==> src/rtl/ls_queue_unit.sv <==
// Load/store unit: in-order queue of memory ops feeding a valid/ready cache port,
// with load-result extension, register writeback and flush with response dropping.
module ls_queue_unit #(
    parameter int XLEN  = 32,
    parameter int DEPTH = 4,
    parameter int RA_W  = 5
) (
    input  logic                     clk,
    input  logic                     rst,
    input  logic                     rdy,
    input  logic                     flush,
    input  logic                     in_valid,
    output logic                     in_ready,
    input  logic [3:0]               in_op,
    input  logic [XLEN-1:0]          in_base,
    input  logic [XLEN-1:0]          in_imm,
    input  logic [XLEN-1:0]          in_src,
    input  logic [RA_W-1:0]          in_rd,
    output logic                     mem_req_valid,
    input  logic                     mem_req_ready,
    output logic                     mem_req_we,
    output logic [XLEN-1:0]          mem_req_addr,
    output logic [2:0]               mem_req_size,
    output logic [XLEN-1:0]          mem_req_wdata,
    input  logic                     mem_resp_valid,
    input  logic [XLEN-1:0]          mem_resp_data,
    output logic                     wb_valid,
    output logic [RA_W-1:0]          wb_rd,
    output logic [XLEN-1:0]          wb_data,
    output logic [$clog2(DEPTH):0]   count,
    output logic                     busy
);
    localparam int PW = $clog2(DEPTH);
    localparam int CW = PW + 1;

    typedef enum logic {ST_ISSUE, ST_WAIT} state_t;

    logic [3:0]      entryOp_q   [DEPTH];
    logic [XLEN-1:0] entryAddr_q [DEPTH];
    logic [XLEN-1:0] entryData_q [DEPTH];
    logic [RA_W-1:0] entryRd_q   [DEPTH];

    logic [PW-1:0]   head_q, head_d, tail_q, tail_d;
    logic [CW-1:0]   count_q, count_d;
    state_t          state_q, state_d;
    logic            drop_q, drop_d;
    logic            wbValid_q, wbValid_d;
    logic [RA_W-1:0] wbRd_q, wbRd_d;
    logic [XLEN-1:0] wbData_q, wbData_d;

    logic [3:0]      headOp;
    logic            headLegal, headStore, issueSlot, reqHs, push, pop, respPop, illegalPop;

    function automatic logic opLegal(input logic [3:0] op);
        case (op)
            4'd0, 4'd1, 4'd2, 4'd4, 4'd5, 4'd8, 4'd9, 4'd10: opLegal = 1'b1;
            default:                                       opLegal = 1'b0;
        endcase
    endfunction

    // op[1:0] selects width, op[2] selects zero extension for sub-word loads
    function automatic logic [XLEN-1:0] loadExt(input logic [3:0] op, input logic [XLEN-1:0] d);
        case (op[1:0])
            2'd0:    loadExt = op[2] ? XLEN'(d[7:0])  : {{(XLEN-8){d[7]}},   d[7:0]};
            2'd1:    loadExt = op[2] ? XLEN'(d[15:0]) : {{(XLEN-16){d[15]}}, d[15:0]};
            default: loadExt = XLEN'(d[31:0]);
        endcase
    endfunction

    assign headOp     = entryOp_q[head_q];
    assign headLegal  = opLegal(headOp);
    assign headStore  = headOp[3];
    assign issueSlot  = rdy && (count_q != '0) && (state_q == ST_ISSUE) && !drop_q;

    assign mem_req_valid = issueSlot && headLegal;
    assign mem_req_we    = headStore;
    assign mem_req_addr  = entryAddr_q[head_q];
    assign mem_req_wdata = entryData_q[head_q];
    assign mem_req_size  = (headOp[1:0] == 2'd0) ? 3'd1 : (headOp[1:0] == 2'd1) ? 3'd2 : 3'd4;

    assign in_ready   = rdy && !flush && (count_q < CW'(DEPTH));
    assign push       = in_valid && in_ready;
    assign reqHs      = mem_req_valid && mem_req_ready;
    assign illegalPop = issueSlot && !headLegal;
    assign respPop    = rdy && (state_q == ST_WAIT) && mem_resp_valid;
    assign pop        = (reqHs && headStore) || respPop || illegalPop;

    assign wb_valid = wbValid_q;
    assign wb_rd    = wbRd_q;
    assign wb_data  = wbData_q;
    assign count    = count_q;
    assign busy     = (count_q != '0) || (state_q != ST_ISSUE) || drop_q;

    always_comb begin
        head_d    = head_q;
        tail_d    = tail_q;
        count_d   = count_q;
        state_d   = state_q;
        drop_d    = drop_q;
        wbValid_d = wbValid_q;
        wbRd_d    = wbRd_q;
        wbData_d  = wbData_q;
        if (rdy) begin
            if (flush) begin
                head_d    = '0;
                tail_d    = '0;
                count_d   = '0;
                state_d   = ST_ISSUE;
                wbValid_d = 1'b0;
                // a response landing in the flush cycle already retires the outstanding load
                drop_d    = (drop_q || (state_q == ST_WAIT) || (reqHs && !headStore)) && !mem_resp_valid;
            end else begin
                wbValid_d = 1'b0;
                if (push) tail_d = tail_q + PW'(1);
                if (pop)  head_d = head_q + PW'(1);
                count_d = count_q + CW'(push) - CW'(pop);
                if (reqHs && !headStore) state_d = ST_WAIT;
                if (respPop) begin
                    state_d = ST_ISSUE;
                    if (entryRd_q[head_q] != '0) begin
                        wbValid_d = 1'b1;
                        wbRd_d    = entryRd_q[head_q];
                        wbData_d  = loadExt(headOp, mem_resp_data);
                    end
                end
                if (drop_q && mem_resp_valid) drop_d = 1'b0;
            end
        end
    end

    always_ff @(posedge clk) begin
        if (rst) begin
            head_q    <= '0;
            tail_q    <= '0;
            count_q   <= '0;
            state_q   <= ST_ISSUE;
            drop_q    <= 1'b0;
            wbValid_q <= 1'b0;
            wbRd_q    <= '0;
            wbData_q  <= '0;
        end else begin
            head_q    <= head_d;
            tail_q    <= tail_d;
            count_q   <= count_d;
            state_q   <= state_d;
            drop_q    <= drop_d;
            wbValid_q <= wbValid_d;
            wbRd_q    <= wbRd_d;
            wbData_q  <= wbData_d;
        end
    end

    // queue storage needs no reset; count/pointers define which entries are live
    always_ff @(posedge clk) begin
        if (push) begin
            entryOp_q[tail_q]   <= in_op;
            entryAddr_q[tail_q] <= in_base + in_imm;
            entryData_q[tail_q] <= in_src;
            entryRd_q[tail_q]   <= in_rd;
        end
    end
endmodule

==> config.mk <==
export PLATFORM = ihp-sg13g2
export DESIGN_NAME = ls_queue_unit
export DESIGN_NICKNAME = d
export VERILOG_FILES = /design/src/rtl/ls_queue_unit.sv
export SDC_FILE = /design/constraint.sdc
export NUM_CORES = 1
export LEC_CHECK = 0
export ABC_CLOCK_PERIOD_IN_PS = 1800
export BUFFER_PORTS_ARGS = -buffer_cell sg13g2_buf_2
export CAP_MARGIN = 5
export CORE_ASPECT_RATIO = 0.9
export CORE_MARGIN = 20
export CORE_UTILIZATION = 35
export DETAILED_ROUTE_END_ITERATION = 10
export GPL_ROUTABILITY_DRIVEN = 0
export PLACE_DENSITY_LB_ADDON = 0.08
export SLEW_MARGIN = 20
export SYNTH_ARGS = -nofsm -noshare
export SYNTH_HDL_FRONTEND = slang
export SYNTH_SLANG_ARGS = --single-unit
==> constraint.sdc <==
create_clock -name clk -period 1.8 [get_ports clk]
set_input_delay 0.27 -clock clk [delete_from_list [all_inputs] [get_ports clk]]
set_output_delay 0.27 -clock clk [all_outputs]
set_load 0.03 [all_outputs]
==> flow_metrics.tcl, run 1 <==
set metrics [dict create \
    n_antenna_cell 0 \
    fill_cells 4991 \
    worstHoldStart "mem_resp_data[18]" \
    grtUsageTotal_pct 7.02 \
    clk_latency_ps 280 \
    io_buffer_count 255 \
    hold_viol 0 \
    well_tap_count 0 \
    drive_gt1_share_pct 20.2 \
    die-area_sq_mm 0.113 \
    ys_ff_latch 341 \
    fin_crit_sh_pct 106 \
    hp-class "in2reg" \
    avgSynthCellArea_sq_um 22.8 \
    worstMarginPinSlew_ps 286 \
    grt_pass1_wl_microns 93500 \
    crit_type "in2reg" \
    grt_max_degree 9 \
    fin_setup_tns_ps -1050 \
    fin_ws_ps -105 \
    io_pins 256 \
    areaGrowthSynthToFinish_pct 29.1 \
    postRouteAntennaNets 0 \
    yosys_warnings 1 \
    cts_made_buffers 52 \
    timing.critical_path.from "in_imm[1]" \
    yosys-top-cells-area "dfrbpq_1, mux2_1, mux4_1, buf_1, nand2_1" \
    die_w_microns 353 \
    drtIter0Drc 335 \
    drv_fanout 0 \
    p_leak_nw 3150 \
    worst_clock_skew_ps 5.41 \
    start_util_pct 35.8 \
    slew_headroom_pct 88.6 \
    cts.sinks 341 \
    cts.clk_slew.worst_paths_ps 20 \
    synthCells 1355 \
    routedWlPerCell_microns 28.7 \
    worstPathArrival_ps 2060 \
    synth_top_area_share_pct 54.2 \
    violations "negative setup slack" \
    antenna_found_initial 0 \
    drc 0 \
    drv_slew 0 \
    setup_violations 16 \
    power-per-cell-area_mw_per_mm2 535 \
    viasPerCell 5.43 \
    place_area_sq_mm 0.0367 \
    cts_tree "built" \
    clock.fmax_mhz 525 \
    period_needed_ps 1900 \
    die_h_microns 322 \
    cts_max_level 3 \
    critPathLaunchType "primary input" \
    maxCapViolCount 0 \
    fin_area_sq_mm 0.0398 \
    via_count 11750 \
    outcome "finished, violations left" \
    nets 2303 \
    core_sq_mm 0.0862 \
    ir_drop_v 0.0102 \
    hold_buffers 0 \
    synth_top_area_cell "dfrbpq_1" \
    power.total_w 0.0213 \
    first_pass_iters 4 \
    rows 73 \
    syn_area_sq_mm 0.0308 \
    root_buffer "buf_16" \
    rsz0062_at_grt "true" \
    cts_buffer_depth 3 \
    yosysUniqueCellTypes 38 \
    crit_required_ps 1960 \
    seq_area_frac_synth_pct 54.2 \
    hpwl_microns 48400 \
    grt_pass1_vias 13022 \
    routed_wl_microns 62000 \
    gr-total-overflow 0 \
    critical_path.endpoint_type "flop" \
    path_max_fanout 4 \
]
[cells in the mapped netlist (all sizes together)]
master	instances
dfrbpq	341
mux2	277
buf	138
nand2	86
mux4	73
nor2	55
o21ai	55
inv	47
a21oi	42
xnor2	39
a221oi	34
xor2	24
nor3	22
nand3	17
nor2b	16
or2	16
a22oi	14
and2	12
nor4	9
a21o	8
nand2b	8
nand4	6
nand3b	5
and4	4
or4	3
or3	2
and3	1
tiehi	1
[final timing paths]
check | end | slack, ps | depth (start not counted)
worst max-delay path | entryAddr_q[0][31] | -100 | 14
worst min-delay path | wb_data[18] | 170 | 3
worst max register to register | count[1] | 170 | 12
worst min register to register | entryAddr_q[1][7] | 280 | 2
[metal layers]
metal | up-vias | wire [microns] | track usage, %
Metal5 | - | 0 | 0
Metal4 | 0 | 268 | 0
Metal3 | 50 | 29200 | 12.1
Metal2 | 5254 | 32600 | 16.4
Metal1 | 6446 | - | -
[sequential cells by signal, indices dropped and copies added, names as in the netlist, 2 cells and up, named ones only]
name         cells
count            3
entryAddr_q    128
entryData_q    128
entryOp_q       16
entryRd_q       20
head_q           2
tail_q           2
wb_data         32
wb_rd            5
[through the flow]
step / util (%) / instances / hold WS (ps) / setup WS (ps)
after detailed placement: 42.6 / 2084 / 276 / -506
after CTS: 45.9 / 2150 / 116 / -79.0
after global placement: 42.6 / 2084 / 273 / -430
after floorplan: - / 1695 / 262 / -173
final: 46.2 / 2163 / 172 / -105
after global routing: 46.2 / 2163 / 121 / -244
[final cells by class]
cell class	count	area (sq um)	area share (%)
Sequential cell	341	16700	42.0
Multi-Input combinational cell	828	12700	31.9
Timing Repair Buffer	548	5040	12.7
Clock buffer	58	2610	6.55
Tie cell	341	2470	6.22
Inverter	47	258	0.647
[kinds of logic (layout without fill, tap and decap cells)]
family / after synthesis / after routing / synth area share (%)
simple gates: 262 / 262 / 7.39
other cells: 1 / 341 / 0.0235
compound gates: 153 / 153 / 5.29
mux: 350 / 350 / 25.3
buf+inv: 185 / 653 / 4.84
xor+xnor: 63 / 63 / 2.97
flops: 341 / 341 / 54.2
[report_power, final]
part	internal (W)	switching, W
Sequential	0.0113	0.000265
Clock	0.00464	0.00233
Combinational	0.00135	0.00138
Total	0.0173	0.00398
[cells in the final DEF, fill, tap and decap left out, drive strengths merged]
cell	instances
nor3	22
nand3b	5
o21ai	55
mux2	277
nor2b	16
a21o	8
xor2	24
nor4	9
xnor2	39
a221oi	34
nand3	17
tiehi	341
nor2	55
and2	12
a22oi	14
or2	16
nand2	86
mux4	73
or3	2
dfrbpq	341
nand2b	8
a21oi	42
and3	1
inv	47
nand4	6
and4	4
buf	606
or4	3
[repair_timing]
action / in CTS / in global routing
pin swaps: 25 / 35
endpoints found under the setup margin: 79 / 101
setup buffers: 10 / 19
resized for setup: 30 / 23
[critical path: stages]
cell      delay (ps)
buf_16            60
a22oi_1          120
or2_1            140
o21ai_1           80
buf_1             80
a221oi_1         190
a21o_2           210
a21oi_2           70
nor4_2           130
buf_2            130
a21o_1            80
nand4_1          130
nor4_2           230
mux2_1           140
(Power assumes the default switching activity.)
==> inputs of run 2 (changes only) <==
--- a/config.mk
+++ b/config.mk
@@ -5,15 +5,17 @@
 export SDC_FILE = /design/constraint.sdc
 export NUM_CORES = 1
 export LEC_CHECK = 0
+export ABC_AREA = 1
 export ABC_CLOCK_PERIOD_IN_PS = 1800
 export BUFFER_PORTS_ARGS = -buffer_cell sg13g2_buf_2
 export CAP_MARGIN = 5
 export CORE_ASPECT_RATIO = 0.9
 export CORE_MARGIN = 20
-export CORE_UTILIZATION = 35
+export CORE_UTILIZATION = 52
 export DETAILED_ROUTE_END_ITERATION = 10
 export GPL_ROUTABILITY_DRIVEN = 0
 export PLACE_DENSITY_LB_ADDON = 0.08
+export RECOVER_POWER = 50
 export SLEW_MARGIN = 20
 export SYNTH_ARGS = -nofsm -noshare
 export SYNTH_HDL_FRONTEND = slang
==> run 2 against run 1 <==
- the flow still finishes with violations (negative setup slack)
- critical endpoint unchanged
- synthesized cell count increased by 41%
- cell count increased by 27%
- register-to-register slack got worse by 190 ps
- sequential power increased by 13%
- routed wire length increased by 0.68%
- setup slack got worse by 200 ps
==> flow_metrics.tcl, run 2 <==
set metrics [dict create \
    outcome "finished, violations left" \
    violations "negative setup slack" \
    postRouteAntennaNets 0 \
    io_pins 256 \
    well_tap_count 0 \
    seq_area_frac_synth_pct 55.5 \
    hold_viol 0 \
    routedWlPerCell_microns 22.7 \
    setup_violations 41 \
    fin_area_sq_mm 0.0392 \
    syn_area_sq_mm 0.0301 \
    clock.fmax_mhz 475 \
    path_max_fanout 4 \
    drc 0 \
    critical_path.endpoint_type "flop" \
    min_path_cells 2 \
    layout_common_cells "a21oi_1, dfrbpq_1, tiehi, nor2_1, buf_1" \
    yosysMostFrequentCell "a21oi_1" \
    place_area_sq_mm 0.0361 \
    power-per-cell-area_mw_per_mm2 588 \
    crit_type "in2reg" \
    hp-class "in2reg" \
    fin_setup_tns_ps -7010 \
    ys_ff_latch 341 \
    synth.cells.most_frequent "a21oi_1, dfrbpq_1, nor2_1" \
    via_count 14799 \
    wl_metal3_microns 26800 \
    synthCells 1914 \
    p_leak_nw 1320 \
    die_h_microns 268 \
    cts_max_level 3 \
    worst_clock_skew_ps 9.76 \
    worstPathArrival_ps 2300 \
    crit_required_ps 1990 \
    core_sq_mm 0.0565 \
    areaGrowthSynthToFinish_pct 30.2 \
    fin_ws_ps -306 \
    cts_buffer_depth 3 \
    start_util_pct 53.3 \
    r2r_setup_slack_ps -20 \
    n_antenna_cell 0 \
    avgSynthCellArea_sq_um 15.7 \
    slowest_stage "o21ai_1" \
    worstMarginPinSlew_ps 319 \
    slew_headroom_pct 87.3 \
    clk_latency_ps 320 \
    first_pass_iters 5 \
    grt_pass1_wl_microns 98400 \
    grt_pass1_vias 15253 \
    maxCapViolCount 0 \
    fin_crit_sh_pct 117 \
    root_buffer "buf_8" \
    yosys_warnings 1 \
    synth_top_area_cell "dfrbpq_1" \
    nets 2891 \
    wl_metal4_microns 1310 \
    worstHoldStart "mem_resp_valid" \
    routed_wl_microns 62400 \
    reg2reg_to "count[2]" \
    die-area_sq_mm 0.0788 \
    cts_made_buffers 52 \
    reg2reg_depth 18 \
    viasPerCell 5.38 \
    yosys-top-cells-area "dfrbpq_1, a21oi_1, nor2_1, nand2_1, buf_1" \
    layout_commonest_cell "a21oi_1" \
    drv_slew 0 \
    cts.clk_slew.worst_paths_ps 30 \
    ys.flop_type "dfrbpq_1" \
    postLayoutCoreUtil_pct 69.3 \
    hpwl_microns 49000 \
    die_w_microns 294 \
    drv_fanout 0 \
    fill_cells 2781 \
    crit_family "simple AND/OR/NAND/NOR gates" \
    cp_slowest_stage_delay_ps 150 \
    io_buffer_count 255 \
    rows 59 \
    cts_tree "built" \
    rsz0062_at_grt "true" \
    critPathLaunchType "primary input" \
    metal2_length_microns 34300 \
    crit_buf_inv 1 \
    cts.sinks 341 \
    drtIter0Drc 683 \
    ir_drop_v 0.0164 \
    synth_top_area_share_pct 55.5 \
    grt_max_degree 9 \
    period_needed_ps 2110 \
    gr-total-overflow 0 \
    path_common_cell "nand2_2" \
    hold_path_end "drop_q" \
    grtUsageTotal_pct 10.2 \
    yosysUniqueCellTypes 30 \
    drive_gt1_share_pct 15.3 \
    antenna_found_initial 0 \
]
[run 2: changes by cell type after synthesis, moves of 42 or more]
cell	previous run	this run
a21oi_1	41	461
nor2_1	53	278
a22oi_1	14	67
nand2_1	86	269
mux4_1	73	0
mux2_1	277	27
inv_1	46	116
nand2_2	0	42
[run 2: how the worst max path moves through the flow]
stage	from	end	slack, ps	depth (start not counted)
after CTS	in_base[0]	entryAddr_q[3][30]	-300	34
after global routing	in_imm[0]	entryAddr_q[3][28]	-560	32
after detailed placement	in_imm[0]	entryAddr_q[3][30]	-660	33
after floorplan	in_imm[0]	entryAddr_q[1][31]	-340	35
after global placement	in_imm[0]	entryAddr_q[1][30]	-570	33
final	in_imm[0]	entryAddr_q[0][31]	-310	35
[run 2: kinds of logic after synthesis]
family	share of synthesized area, %
AOI/OAI and AO/OA	18.6
xor gates and xnor gates	1.64
buffers and inverters	5.49
DFF	55.5
muxes	1.63
other	0.0241
and+or+nand+nor	17.1
[run 2: report_power, final]
| group | internal [W] | switching, W |
|---|---|---|
| sequential | 0.0125 | 0.000575 |
| clock | 0.00426 | 0.00218 |
| combinational | 0.00144 | 0.00207 |
| total | 0.0182 | 0.00483 |
[run 2: timing repair]
| item | 4_1_cts | 5_1_grt |
|---|---|---|
| setup buffers | 66 | 17 |
| hold buffers | 0 | 0 |
| pin swaps | 13 | 38 |
| gates resized for setup | 76 | 70 |
| hold endpoints to repair | 0 | 0 |
| endpoints found under the setup margin | 125 | 144 |
| cloned | 0 | 0 |
[run 2: cell type report]
cell class              instances  area (sq um)  share of cell area (%)
flip-flops and latches        341         16700                    42.6
inverters                     116           648                    1.65
tie cells                     341          2470                    6.32
clock buffers                  58          2410                    6.16
repair buffers                566          5140                    13.1
multi-input cells            1329         11800                    30.1
[run 2: routing by layer]
layer / share of wire, % / vias up / track usage (%)
Metal1: - / 7974 / -
Metal4: 2.1 / 2 / 0.0809
Metal3: 43 / 241 / 16.1
Metal5: 0.0016 / - / 0
Metal2: 55 / 6582 / 25.5
[run 2: through the flow]
| step | worst slack (ps) | instances | power [W] | hold slack (ps) |
|---|---|---|---|---|
| final | -306 | 2751 | 0.0230 | 111 |
| after global routing | -559 | 2751 | 0.0239 | 83.6 |
| after CTS | -303 | 2769 | 0.0231 | 82.0 |
| after detailed placement | -665 | 2648 | 0.0165 | 280 |
| after global placement | -569 | 2647 | 0.0164 | 277 |
| after floorplan | -342 | 2254 | 0.0152 | 271 |
==> inputs of run 3 (changes only) <==
--- a/config.mk
+++ b/config.mk
@@ -5,7 +5,7 @@
 export SDC_FILE = /design/constraint.sdc
 export NUM_CORES = 1
 export LEC_CHECK = 0
-export ABC_AREA = 1
+export ABC_AREA = 0
 export ABC_CLOCK_PERIOD_IN_PS = 1800
 export BUFFER_PORTS_ARGS = -buffer_cell sg13g2_buf_2
 export CAP_MARGIN = 5
==> run 3 against run 2 <==
- the flow now finishes without violations
- sequential power fell by 11%
- design area fell by 0.50%
- cell count fell by 23%
- routed wire length fell by 7.6%
- setup slack improved by 310 ps
- sequential share of layout area rose by 0.22 points
- maximum frequency rose by 17%
- largest power group unchanged
==> flow_metrics.tcl, run 3 (synthesized netlist as in run 1, its figures left out) <==
set metrics [dict create \
    drv_slew 0 \
    grt_pass1_wl_microns 88900 \
    cp_slowest_stage_delay_ps 220 \
    rows 60 \
    cts_made_buffers 52 \
    fin_ws_ps 6.19 \
    rsz0062_at_grt "true" \
    grt_pass1_vias 12816 \
    path_max_fanout 6 \
    drive_gt1_share_pct 16.5 \
    grt_max_degree 9 \
    critPathLaunchType "primary input" \
    start_util_pct 53.0 \
    crit_chain "buf_2, buf_1, a21oi_1, o21ai_1, a221oi_1, nor2_1, nor3_2, a21oi_2, nor4_2, buf_2, a21o_1, nand4_1, nor4_2, mux2_1" \
    fill_cells 2719 \
    slowest_stage "nor4_2" \
    worstMarginPinSlew_ps 293 \
    dp_slack_ps -432 \
    root_buffer "buf_8" \
    crit_buf_inv 3 \
    viasPerCell 5.55 \
    hpwl_microns 45500 \
    hold_viol 0 \
    hold_buffers 0 \
    clock.fmax_mhz 557 \
    routed_wl_microns 57700 \
    routedWlPerCell_microns 27.1 \
    io_pins 256 \
    well_tap_count 0 \
    whs_ps 132 \
    cts_tree "built" \
    nets 2270 \
    ir_drop_v 0.00733 \
    slew_headroom_pct 88.3 \
    layout_commonest_cell "tiehi" \
    grtUsageTotal_pct 9.24 \
    areaGrowthSynthToFinish_pct 26.4 \
    outcome "finished, final reports clean" \
    core_sq_mm 0.0581 \
    drv_fanout 0 \
    via_count 11817 \
    io_buffer_count 255 \
    first_pass_iters 5 \
    power-per-cell-area_mw_per_mm2 532 \
    antenna_found_initial 0 \
    period_needed_ps 1790 \
    drc 0 \
    die_h_microns 271 \
    crit_type "in2reg" \
    cts_max_level 3 \
    p_leak_nw 1450 \
    crit_required_ps 2000 \
    worst_clock_skew_ps 10.4 \
    gr-total-overflow 0 \
    critical_path.endpoint_type "flop" \
    clk_latency_ps 320 \
    die_w_microns 297 \
    cts.sinks 341 \
    setup_violations 0 \
    worstPathArrival_ps 1990 \
    fin_crit_sh_pct 99.7 \
    hp-class "in2reg" \
    layout_common_cells "tiehi, dfrbpq_1, mux2_1, buf_2, buf_1" \
    postRouteAntennaNets 0 \
    die-area_sq_mm 0.0804 \
    n_antenna_cell 0 \
    cts_buffer_depth 3 \
    maxCapViolCount 0 \
    drtIter0Drc 426 \
    crit_family "simple AND/OR/NAND/NOR gates" \
    cts.clk_slew.worst_paths_ps 30 \
]
-- run 3: timing repair --
action | 4_1_cts | 5_1_grt
pin swaps | 17 | 19
setup buffers | 4 | 3
gates resized for setup | 31 | 16
setup endpoints to repair | 69 | 88
-- run 3: final cells by class --
cell class              count  area (sq um)  share of cell area (%)
clock buffers              58          2410                    6.19
tie cells                 341          2470                    6.35
inverters                  47           258                   0.661
repair buffers            515          4470                    11.5
flip-flops and latches    341         16700                    42.8
multi-input cells         828         12700                    32.5
-- run 3: final timing paths --
kind	startpoint	endpoint	slack, ps	cells after the start
worst max-delay path	in_imm[15]	entryAddr_q[2][31]	6	14
worst min-delay path	mem_resp_data[30]	wb_data[30]	130	3
worst min register to register	entryAddr_q[3][0]	entryAddr_q[3][0]	290	2
worst max register to register	flop	wb_data[6]	80	8
-- run 3: stage by stage --
| step | setup TNS (ps) | instances | instance area (sq um) | util (%) | total power, W |
|---|---|---|---|---|---|
| after global placement | -13360 | 2065 | 36500 | 62.8 | 0.0143 |
| final | 0 | 2130 | 39000 | 67.1 | 0.0207 |
| after global routing | -8590 | 2130 | 39000 | 67.1 | 0.0214 |
| after CTS | -45.6 | 2127 | 39100 | 67.3 | 0.0208 |
| after detailed placement | -14900 | 2065 | 36500 | 62.8 | 0.0144 |
| after floorplan | -1490 | 1695 | 33400 | - | 0.0134 |
-- run 3: metal layers --
layer	global-route usage, %	wire, microns
Metal4	0	517
Metal5	0	0
Metal3	15.4	26400
Metal2	22.3	30700
-- run 3: where the power goes --
part	internal (W)	switching, W	total [W]
Sequential	0.0113	0.000280	0.0116
Combinational	0.00130	0.00137	0.00266
Clock	0.00426	0.00220	0.00646
Total	0.0169	0.00385	0.0207
-- run 3: worst reg2reg max path, stage by stage (launching register included) --
cell	delay (ps)
dfrbpq_1	200
buf_1	240
mux4_1	230
or4_1	220
o21ai_1	140
buf_2	160
buf_2	160
mux2_1	190
nor2b_1	70
